$ cat src/rtl/exmem_pkg.sv
// Shared types for the execute->memory pipeline buffer: control bundle,
// skid-buffer state encoding and the write-gating helper.
package exmem_pkg;

    typedef struct packed {
        logic       result_src;
        logic       mem_write;
        logic [1:0] mem_type;
        logic       mem_sign;
        logic       auipc;
        logic       reg_write;
        logic       jal;
    } exmem_ctrl_t;

    localparam int unsigned CTRL_W = $bits(exmem_ctrl_t);

    typedef enum logic [1:0] {
        ST_EMPTY = 2'd0,
        ST_FULL  = 2'd1,
        ST_SKID  = 2'd2
    } skid_state_t;

    // Fields that cause architectural side effects; forced low on a bubble.
    localparam exmem_ctrl_t CTRL_GATE_MASK = '{
        result_src: 1'b0,
        mem_write:  1'b1,
        mem_type:   2'b00,
        mem_sign:   1'b0,
        auipc:      1'b0,
        reg_write:  1'b1,
        jal:        1'b0
    };

    function automatic exmem_ctrl_t gate_ctrl(input exmem_ctrl_t c, input logic v);
        exmem_ctrl_t r;
        r = v ? c : exmem_ctrl_t'(c & ~CTRL_GATE_MASK);
        return r;
    endfunction

endpackage

$ cat src/rtl/exmem_pipe_buf_skid.sv
// Generic 2-entry skid buffer over a packed payload; the main register
// drives the output, the skid register absorbs one beat under back-pressure.
module skid_reg2
    import exmem_pkg::*;
#(
    parameter int unsigned WIDTH = 8
) (
    input  logic             i_clk,
    input  logic             i_rst_n,
    input  logic             i_flush,
    input  logic             i_valid,
    output logic             o_ready,
    input  logic [WIDTH-1:0] i_data,
    output logic             o_valid,
    input  logic             i_ready,
    output logic [WIDTH-1:0] o_data
);

    skid_state_t      r_state;
    skid_state_t      w_state_nxt;
    logic [WIDTH-1:0] r_main;
    logic [WIDTH-1:0] r_skid;
    logic             w_in_acc;
    logic             w_out_acc;
    logic             w_main_from_in;
    logic             w_main_from_skid;
    logic             w_skid_from_in;

    // Both handshake outputs come straight from the state register.
    assign o_ready   = (r_state != ST_SKID);
    assign o_valid   = (r_state != ST_EMPTY);
    assign o_data    = r_main;
    assign w_in_acc  = i_valid & o_ready;
    assign w_out_acc = o_valid & i_ready;

    always_comb begin
        w_state_nxt      = r_state;
        w_main_from_in   = 1'b0;
        w_main_from_skid = 1'b0;
        w_skid_from_in   = 1'b0;
        if (i_flush) begin
            w_state_nxt = ST_EMPTY;
        end else begin
            case (r_state)
                ST_EMPTY: begin
                    if (w_in_acc) begin
                        w_state_nxt    = ST_FULL;
                        w_main_from_in = 1'b1;
                    end
                end
                ST_FULL: begin
                    case ({w_in_acc, w_out_acc})
                        2'b11: w_main_from_in = 1'b1;
                        2'b10: begin
                            w_state_nxt    = ST_SKID;
                            w_skid_from_in = 1'b1;
                        end
                        2'b01: w_state_nxt = ST_EMPTY;
                        default: w_state_nxt = ST_FULL;
                    endcase
                end
                ST_SKID: begin
                    if (w_out_acc) begin
                        w_state_nxt      = ST_FULL;
                        w_main_from_skid = 1'b1;
                    end
                end
                default: w_state_nxt = ST_EMPTY;
            endcase
        end
    end

    always_ff @(negedge i_clk or negedge i_rst_n) begin
        if (!i_rst_n) begin
            r_state <= ST_EMPTY;
        end else begin
            r_state <= w_state_nxt;
        end
    end

    always_ff @(negedge i_clk or negedge i_rst_n) begin
        if (!i_rst_n) begin
            r_main <= '0;
            r_skid <= '0;
        end else begin
            if (w_main_from_in) begin
                r_main <= i_data;
            end else if (w_main_from_skid) begin
                r_main <= r_skid;
            end
            if (w_skid_from_in) begin
                r_skid <= i_data;
            end
        end
    end

endmodule

$ cat src/rtl/exmem_pipe_buf.sv
// Execute->memory pipeline stage: elastic skid buffer with flush, bubble
// write-gating and a saturating stall counter. State changes on falling edge.
module exmem_pipe_buf
    import exmem_pkg::*;
#(
    parameter int unsigned DATA_WIDTH     = 32,
    parameter int unsigned REG_ADDR_WIDTH = 5,
    parameter int unsigned CNT_WIDTH      = 16
) (
    input  logic                      clk,
    input  logic                      rst_n,
    input  logic                      valid_i,
    output logic                      ready_o,
    input  exmem_ctrl_t               ctrl_i,
    input  logic [DATA_WIDTH-1:0]     alu_result_i,
    input  logic [DATA_WIDTH-1:0]     rd2_i,
    input  logic [DATA_WIDTH-1:0]     pc_inc_i,
    input  logic [REG_ADDR_WIDTH-1:0] rd_addr_i,
    output logic                      valid_o,
    input  logic                      ready_i,
    output exmem_ctrl_t               ctrl_o,
    output logic [DATA_WIDTH-1:0]     alu_result_o,
    output logic [DATA_WIDTH-1:0]     rd2_o,
    output logic [DATA_WIDTH-1:0]     pc_inc_o,
    output logic [REG_ADDR_WIDTH-1:0] rd_addr_o,
    input  logic                      flush_i,
    output logic [CNT_WIDTH-1:0]      stall_cnt_o
);

    localparam int unsigned PAY_W = CTRL_W + 3 * DATA_WIDTH + REG_ADDR_WIDTH;

    logic [PAY_W-1:0]     w_pay_in;
    logic [PAY_W-1:0]     w_pay_out;
    exmem_ctrl_t          w_ctrl_raw;
    logic [CNT_WIDTH-1:0] r_stall_cnt;

    assign w_pay_in = {ctrl_i, alu_result_i, rd2_i, pc_inc_i, rd_addr_i};

    skid_reg2 #(
        .WIDTH(PAY_W)
    ) u_skid (
        .i_clk   (clk),
        .i_rst_n (rst_n),
        .i_flush (flush_i),
        .i_valid (valid_i),
        .o_ready (ready_o),
        .i_data  (w_pay_in),
        .o_valid (valid_o),
        .i_ready (ready_i),
        .o_data  (w_pay_out)
    );

    assign {w_ctrl_raw, alu_result_o, rd2_o, pc_inc_o, rd_addr_o} = w_pay_out;
    assign ctrl_o = gate_ctrl(w_ctrl_raw, valid_o);

    // Flush deliberately leaves the counter alone; only reset clears it.
    always_ff @(negedge clk or negedge rst_n) begin
        if (!rst_n) begin
            r_stall_cnt <= '0;
        end else if (valid_o && !ready_i && (r_stall_cnt != '1)) begin
            r_stall_cnt <= r_stall_cnt + 1'b1;
        end
    end

    assign stall_cnt_o = r_stall_cnt;

endmodule

$ cat config.mk
export PLATFORM = ihp-sg13g2
export DESIGN_NAME = exmem_pipe_buf
export DESIGN_NICKNAME = d
export VERILOG_FILES = /design/src/rtl/exmem_pkg.sv /design/src/rtl/exmem_pipe_buf_skid.sv /design/src/rtl/exmem_pipe_buf.sv
export SDC_FILE = /design/constraint.sdc
export NUM_CORES = 1
export LEC_CHECK = 0
export BUFFER_PORTS_ARGS = -buffer_cell sg13g2_buf_4
export CORE_AREA = 17 17 224 227
export CTS_BUF_LIST = sg13g2_buf_4
export DETAILED_ROUTE_END_ITERATION = 10
export DIE_AREA = 0 0 241 244
export GPL_TIMING_DRIVEN = 0
export HOLD_SLACK_MARGIN = 0.03
export PLACE_DENSITY = 0.71
export SLEW_MARGIN = 15
export SYNTH_ARGS = -nofsm -noshare
export SYNTH_HDL_FRONTEND = slang
export SYNTH_SLANG_ARGS = --single-unit
$ cat constraint.sdc
create_clock -name clk -period 1.3 [get_ports clk]
set_input_delay 0.195 -clock clk [delete_from_list [all_inputs] [get_ports clk]]
set_output_delay 0.195 -clock clk [all_outputs]
set_load 0.02 [all_outputs]
==> results.cfg, run 1 <==
[power_and_ir_drop]
p_int_mw = 17.9
swShare_pct = 23.1
seqPwrFrac_pct = 55.5
p_leak_nw = 1090
power_frac_clock_pct = 22.4
ir_worst_vdd_mv = 11.6
p_per_area_nw_per_um2 = 738
combPwrFrac_pct = 22.2
p_sw_mw = 5.40

[route]
wire_per_inst_um = 30.8
vias_per_cell = 5.32
totalWireLength_mm = 46.9
drt-initial-drc-count = 416
dr.pass1.iters = 4
antenna_left = 0
vias = 8104
drc_errors = 0

[synth]
synth_most_common_cell = mux2_1
ys_top_cells_by_area = dfrbpq_1 (60%), mux2_1 (31%), buf_1 (4.5%), buf_2 (1.1%), a21oi_1 (0.47%)
ys_ff_latch = 236
netlist_instances = 788
synth_cell_types = 23
avgSynthCellArea_um2 = 24.6
synthesis.nets = 902
ys.flop_type = dfrbpq_1
yosys-top-cells-count = mux2_1 (333), dfrbpq_1 (236), buf_1 (120)
yosysTopAreaCellShare_pct = 59.6
synth.largest_area_cell = dfrbpq_1
ys_seq_area_share_pct = 59.6
synth-warning-count = 1
synth_area_um2 = 19400

[run_status]
violations = negative setup slack
status = finished, violations left

[floorplanning]
core_area_um2 = 42900
fp.dieArea_um2 = 58800
start_util_pct = 45.2
io_pins = 241
rows = 55
dieWidth_um = 241
die_y_um = 244
taps = 0

[sta]
rsz0062_at_grt = true
setup_viol = 362
final.setup.tns_ps = -66470
fin_ws_ps = -378
finalHoldViolations = 0
drv_fanout = 0
fin_skew_ps = 26.7
tightestPinTransition_ps = 246
hold_ws_ps = 315
slew_viol_final = 0
relSlewSlack_pct = 90.2

[clock_network]
cts_root_buffer = buf_4
cts_tree = done
htree_levels = 3
cts.sinks = 236
clk_pin_slew_worst_paths_ps = 30
cts.path.max_buffers = 3
numCtsBuffers = 50
clock_latency_ps = 360

[critical_path]
cp.arrival_ps = 1480
critical_path_class = reg2out
critPathLaunchType = register
reg2reg_to = u_skid.o_data[77]
ff2ff_path_depth = 12
worstSetupEndpoint = ctrl_o[1]
crit_slowest_cell = dfrbpq_2
worstPathMaxFanout = 4
crit_family = flip-flops
slowest_delay_ps = 190
reg2reg_from = u_skid.r_state[0]
worst-path-buf-inv = 1
critPathLaunch = u_skid.r_state[1]
worstSetupPathDepth = 3
crit_required_ps = 1110
cp_cell_sequence = nor2_2 > nor2b_2 > buf_4
cp-end-kind = output pin
r2r_slack_ps = -190

[grt]
antenna_found_initial = 0
track_usage_pct = 10.3
overflow = 0
use_metal2_pct = 26.7
grt_start_max_net_pins = 9
grt_pass1_vias = 9081
top_usage_layer = Metal2
grt_first_pass_wirelength_mm = 69.3
metal3_usage_pct = 15.9
grt_use_metal4_pct = 0

[layout]
diodes = 0
area_growth_pct = 63.0
layout.cells.non_filler = 1523
nNetsFinal = 1606
drive_above_1_share_pct = 39.9
nFillCells = 1678

[placement]
io_buffers = 239
dp.cells = 1108
place.gp.congestion = 0.536
dp_hpwl_mm = 30.0

[hold_path]
hp-class = reg2reg

[run]
maxCapViolCount = 0
==> registers in the layout, summed over array words and instances (netlist names) <==
| signal | flops |
|---|---|
| stall_cnt_o | 16 |
| u_skid.o_data | 109 |
| u_skid.r_state | 2 |
| u_skid.r_skid | 109 |
==> power by group through the flow <==
stage | Sequential, mW | Combinational [mW] | Clock (mW)
6_report | 12.9 | 5.17 | 5.22
3_5_place_dp | 12.7 | 3.73 | 0.778
3_3_place_gp | 12.7 | 3.62 | 0.778
4_1_cts | 12.8 | 5.18 | 5.10
5_1_grt | 13.1 | 5.46 | 5.89
2_1_floorplan | 12.5 | 2.14 | 0.778
==> final cells by class <==
type | instances | area [um2] | share of cell area [%]
flip-flops and latches | 236 | 11800 | 37.3
repair buffers | 521 | 9470 | 30.0
multi-input cells | 398 | 6750 | 21.4
clock inverters | 262 | 1440 | 4.57
plain buffers | 43 | 1290 | 4.07
clock buffers | 57 | 827 | 2.62
inverters | 6 | 47.2 | 0.149
==> timing repair <==
action	in CTS	in global routing
resized for setup	545	125
pin swaps	14	13
gates cloned	0	0
setup buffers	162	47
hold buffers	0	0
setup endpoints to repair	587	399
==> worst min path at each step <==
| stage | startpoint | cells past startpoint | slack (ps) | endpoint |
|---|---|---|---|---|
| after CTS | u_skid.r_skid[57] | 1 | 320 | u_skid.r_skid[57] |
| after floorplan | u_skid.r_skid[10] | 1 | 300 | u_skid.r_skid[10] |
| after global placement | stall_cnt_o[10] | 1 | 290 | stall_cnt_o[10] |
| final | u_skid.r_skid[27] | 1 | 320 | u_skid.r_skid[27] |
| after detailed placement | stall_cnt_o[8] | 1 | 300 | stall_cnt_o[8] |
| after global routing | u_skid.r_skid[28] | 1 | 330 | u_skid.r_skid[28] |
==> through the flow <==
stage                     cell area (um2)  power [mW]  setup WS [ps]  util (%)
after floorplan                     19800        15.4           -366         -
after global placement              23300        17.1          -1390      54.3
after detailed placement            23900        17.2          -1590      55.7
after CTS                           31400        23.0           -388      73.2
after global routing                31600        24.4           -456      73.7
final                               31600        23.3           -378      73.7
==> cells by family after synthesis <==
family	after synthesis	synth area share (%)
buffers and inverters	154	6.03
DFF	236	59.6
AOI/OAI and AO/OA	14	0.655
muxes	333	31.2
and+or+nand+nor	47	2.25
xor gates and xnor gates	4	0.299
==> cells in the final DEF, fill, tap and decap left out <==
| master | instances |
|---|---|
| a21oi_1 | 5 |
| a21oi_2 | 5 |
| and2_1 | 4 |
| and2_2 | 1 |
| and3_1 | 1 |
| and4_2 | 1 |
| buf_1 | 161 |
| buf_16 | 82 |
| buf_2 | 36 |
| buf_4 | 187 |
| buf_8 | 155 |
| dfrbpq_1 | 115 |
| dfrbpq_2 | 121 |
| inv_1 | 260 |
| inv_2 | 5 |
| inv_4 | 2 |
| inv_8 | 1 |
| mux2_1 | 333 |
| nand2_1 | 10 |
| nand2_2 | 1 |
| nand2b_1 | 1 |
| nand2b_2 | 2 |
| nand3_1 | 6 |
| nand4_1 | 4 |
| nor2_1 | 3 |
| nor2_2 | 2 |
| nor2b_1 | 1 |
| nor2b_2 | 1 |
| nor3_1 | 1 |
| nor3_2 | 3 |
| nor4_2 | 2 |
| o21ai_1 | 4 |
| or2_1 | 1 |
| or3_1 | 1 |
| or3_2 | 1 |
| xnor2_1 | 4 |
==> metal layers <==
layer | vias up | wire length (um)
Metal2 | 3692 | 26300
Metal5 | - | 0
Metal4 | 0 | 848
Metal3 | 101 | 19800
Metal1 | 4311 | -
No activity file was read; power rests on OpenSTA's default activity.
==> inputs of run 2 (changes only) <==
CORE_AREA = 17 17 264 193   (was 17 17 224 227)
DIE_AREA = 0 0 281 210   (was 0 0 241 244)
==> run 2 against run 1 <==
The flow still finishes with violations (negative setup slack). First-iteration DRC count decreased by 21%. Hold slack got worse by 13 ps. Die area is 0.35% higher. Highest routed layer unchanged. Core utilization increased by 0.39 points. Critical path depth is the same. Worst setup slack lost 9.2 ps.
==> results.cfg, run 2 (same netlist as run 1, synthesis figures left out) <==
[power_and_ir_drop]
p_leak_nw = 1100
ir_worst_vdd_mv = 7.24
p_per_area_nw_per_um2 = 727

[route]
dr.pass1.iters = 4
vias_per_cell = 5.27
wirelength_metal2_mm = 25.1
drc_errors = 0
wl_metal3_mm = 19.5
top_layer = Metal4
wire_per_inst_um = 30.1
metal4_length_um = 912
antenna_left = 0
drt-initial-drc-count = 327
vias = 7996
totalWireLength_mm = 45.6

[run]
maxCapViolCount = 0

[sta]
finalHoldViolations = 0
relSlewSlack_pct = 88.7
slew_viol_final = 0
fin_skew_ps = 27.0
fin_ws_ps = -387
rsz0062_at_grt = true
tightestPinTransition_ps = 283
setup_viol = 356
drv_fanout = 0

[layout]
nFillCells = 1597
drive_above_1_share_pct = 38.9
final_area_um2 = 31800
postLayoutCoreUtil_pct = 74.1
final_cell_mix = mux2_1 (333), inv_1 (260), buf_4 (178)
final_common_cell = mux2_1
area_growth_pct = 63.8
nNetsFinal = 1606
diodes = 0

[grt]
overflow = 0
track_usage_pct = 9.60
grt_start_max_net_pins = 9
antenna_found_initial = 0
grt_first_pass_wirelength_mm = 66.4
grt_pass1_vias = 8837

[clock_network]
clock_latency_ps = 370
numCtsBuffers = 48
cts.sinks = 236
htree_levels = 3
cts_root_buffer = buf_4
cts_tree = done
cts.path.max_buffers = 3
clk_pin_slew_worst_paths_ps = 30

[critical_path]
critPathLaunchType = register
ff2ff_path_depth = 11
critical_path_class = reg2out
crit_required_ps = 1110
cp-end-kind = output pin
worstPathMaxFanout = 4
cp.arrival_ps = 1490

[floorplanning]
start_util_pct = 45.2
fp.dieArea_um2 = 59000
rows = 46
taps = 0
die_y_um = 210
dieWidth_um = 281
io_pins = 241
core_area_um2 = 42900

[run_status]
status = finished, violations left
violations = negative setup slack

[placement]
io_buffers = 239
place.gp.congestion = 0.550
dp_hpwl_mm = 29.5
placement.cell_area_um2 = 23900

[hold_path]
hp-class = reg2reg
min_path_cells = 1
## run 2: per-layer routing
layer	track usage [%]	vias to the layer above
Metal2	23.7	3592
Metal5	0	-
Metal4	0.139	0
Metal1	-	4297
Metal3	15.5	107
## run 2: report_power, final
group / internal [mW] / total [mW] / switching, mW
Combinational: 3.51 / 5.15 / 1.64
Sequential: 12.2 / 12.9 / 0.741
Clock: 2.03 / 5.00 / 2.97
## run 2: worst max-delay path, cell delays in order, from the launching register on
cell,delay [ps]
dfrbpq_2,190
nor2_2,140
nor2b_1,70
buf_4,90
## run 2: repair_timing
item | 4_1_cts | 5_1_grt
cloned | 0 | 0
setup buffers | 150 | 68
hold buffers | 0 | 0
resized for setup | 515 | 165
pin swaps | 9 | 12
endpoints found under the setup margin | 583 | 366
## run 2: final timing paths
check | from | to | slack [ps]
worst max-delay path | u_skid.r_state[1] | ctrl_o[1] | -390
worst min-delay path | stall_cnt_o[11] | stall_cnt_o[11] | 300
worst max register to register | u_skid.r_state[0] | u_skid.o_data[15] | -120
worst min register to register | stall_cnt_o[11] | stall_cnt_o[11] | 300
max in group asynchronous | rst_n | u_skid.o_data[71] | 20
min in group asynchronous | rst_n | u_skid.r_skid[86] | 860
## run 2: metrics by stage
stage                     instances  power [mW]  hold slack [ps]  TNS [ps]  setup slack, ps
after floorplan                 788        15.4              299    -79310             -366
after global routing           1516        24.1              314    -80090             -448
after CTS                      1514        22.6              316    -80580             -358
final                          1516        23.1              302    -71380             -387
after detailed placement       1106        17.2              290   -424590            -1660
after global placement         1027        17.1              283   -422710            -1410
## run 2: final cells by class
cell class	instances	area (um2)	area share, %
buffer	45	1400	4.42
clock inverter	261	1440	4.52
timing repair buffer	521	9690	30.5
sequential	236	11800	37.1
multi-input combinational	398	6700	21.1
inverter	6	47.2	0.148
clock buffer	49	711	2.24
==> inputs of run 3 (changes only) <==
GPL_ROUTABILITY_DRIVEN = 0   (was default)
SKIP_LAST_GASP = 1   (was default)
SLEW_MARGIN = 20   (was 15)
==> run 3 against run 2 <==
Sequential share of layout area hardly changed. Routed wire length is 0.39% lower. The run still ends with negative setup slack unresolved. Global-route usage stayed put.
==> results.cfg, run 3 (same netlist as run 1, synthesis figures left out) <==
[sta]
setup_viol = 357
tightestPinTransition_ps = 274
finalHoldViolations = 0
fin_skew_ps = 22.5
rsz0062_at_grt = true
fin_ws_ps = -365
relSlewSlack_pct = 89.1
drv_fanout = 0
slew_viol_final = 0

[clock_network]
clock_latency_ps = 360
cts.path.max_buffers = 3
cts_root_buffer = buf_4
cts_tree = done
cts.sinks = 236
cts-hold-fix-buffers = 0
htree_levels = 3
numCtsBuffers = 48
clk_pin_slew_worst_paths_ps = 30

[route]
wl_metal3_mm = 19.5
dr.pass1.iters = 4
wirelength_metal2_mm = 25.1
vias = 8022
antenna_left = 0
metal4_length_um = 849
vias_per_cell = 5.29
drt-initial-drc-count = 302
drc_errors = 0
wire_per_inst_um = 30.0
totalWireLength_mm = 45.4

[hold_path]
hp-start = stall_cnt_o[11]
hp-class = reg2reg
hold_end = stall_cnt_o[11]
min_path_cells = 1

[critical_path]
crit_required_ps = 1110
cp-end-kind = output pin
reg2reg_from = u_skid.r_state[0]
ff2ff_path_depth = 11
slowest_delay_ps = 190
worstPathMaxFanout = 4
reg2reg_to = u_skid.o_data[15]
cp.arrival_ps = 1470
critical_path_class = reg2out
cp_cell_sequence = nor2_2 > nor2b_1 > buf_4
critPathLaunchType = register
r2r_slack_ps = -120
crit_slowest_cell = dfrbpq_2

[floorplanning]
rows = 46
io_pins = 241
die_y_um = 210
start_util_pct = 45.2
fp.dieArea_um2 = 59000
dieWidth_um = 281
core_area_um2 = 42900
taps = 0

[run_status]
status = finished, violations left
violations = negative setup slack

[power_and_ir_drop]
ir_worst_vdd_mv = 7.25
total_power_mw = 23.1
p_leak_nw = 1110
p_per_area_nw_per_um2 = 726

[layout]
postLayoutCoreUtil_pct = 74.0
final_cell_mix = mux2_1 (333), inv_1 (260), buf_4 (178)
area_growth_pct = 63.7
drive_above_1_share_pct = 38.9
final_common_cell = mux2_1
diodes = 0
nNetsFinal = 1606
nFillCells = 1588

[placement]
dp_hpwl_mm = 29.5
io_buffers = 239

[grt]
grt_pass1_vias = 8837
track_usage_pct = 9.60
grt_first_pass_wirelength_mm = 66.4
grt_start_max_net_pins = 9
overflow = 0
antenna_found_initial = 0

[run]
maxCapViolCount = 0
==> run 3: cell count changes in the layout (fill, tap and decap cells not counted) <==
cell and delta:
buf_16 -1, buf_8 +1
==> run 3: layout make-up <==
class | instances | area (um2) | area share [%]
multi-input combinational | 398 | 6700 | 21.1
sequential | 236 | 11800 | 37.1
clock inverter | 261 | 1440 | 4.53
timing repair buffer | 521 | 9670 | 30.4
buffer | 45 | 1400 | 4.42
inverter | 6 | 47.2 | 0.149
clock buffer | 49 | 711 | 2.24
==> run 3: worst max-delay path by stage <==
stage | from | slack (ps) | to | cells after the start
detailed placement | ready_i | -1660 | u_skid.o_data[79] | 11
global route | u_skid.r_state[0] | -430 | ctrl_o[1] | 3
global placement | rst_n | -1410 | u_skid.r_skid[101] | 1
CTS | u_skid.r_state[0] | -360 | ctrl_o[1] | 3
finish | u_skid.r_state[0] | -370 | ctrl_o[1] | 3
floorplan | ready_i | -370 | u_skid.o_data[75] | 8
==> run 3: metrics by stage <==
stage               setup slack [ps]  instance area [um2]  hold slack [ps]  TNS, ps  instances
global placement               -1410                23300              283  -422710       1027
global route                    -428                31700              308   -80120       1516
finish                          -365                31700              296   -72450       1516
CTS                             -358                30600              316   -80580       1514
detailed placement             -1660                23900              290  -424590       1106
floorplan                       -366                19800              299   -79310        788
==> run 3: worst max-delay path: cells and delay by family (launching register included) <==
family | cells | cell delay [ps]
flip-flops | 1 | 190
AND/OR/NAND/NOR | 2 | 190
buffers and inverters | 1 | 90
==> run 3: routing by layer <==
metal	share of wire, %	up-vias	track usage, %
Metal3	43	135	15.5
Metal2	55	3584	23.7
Metal4	1.9	4	0.139
Metal5	0.0066	-	0
Metal1	-	4299	-
==> run 3: power by group <==
part / switching, mW / internal (mW)
logic: 1.63 / 3.50
registers: 0.743 / 12.2
clock network: 2.96 / 2.03
==> run 3: repair_timing <==
action / CTS / global route
setup endpoints to repair: 583 / 366
pin swaps: 9 / 10
resized for setup: 515 / 164
hold endpoints to repair: 0 / 0
setup buffers: 150 / 68
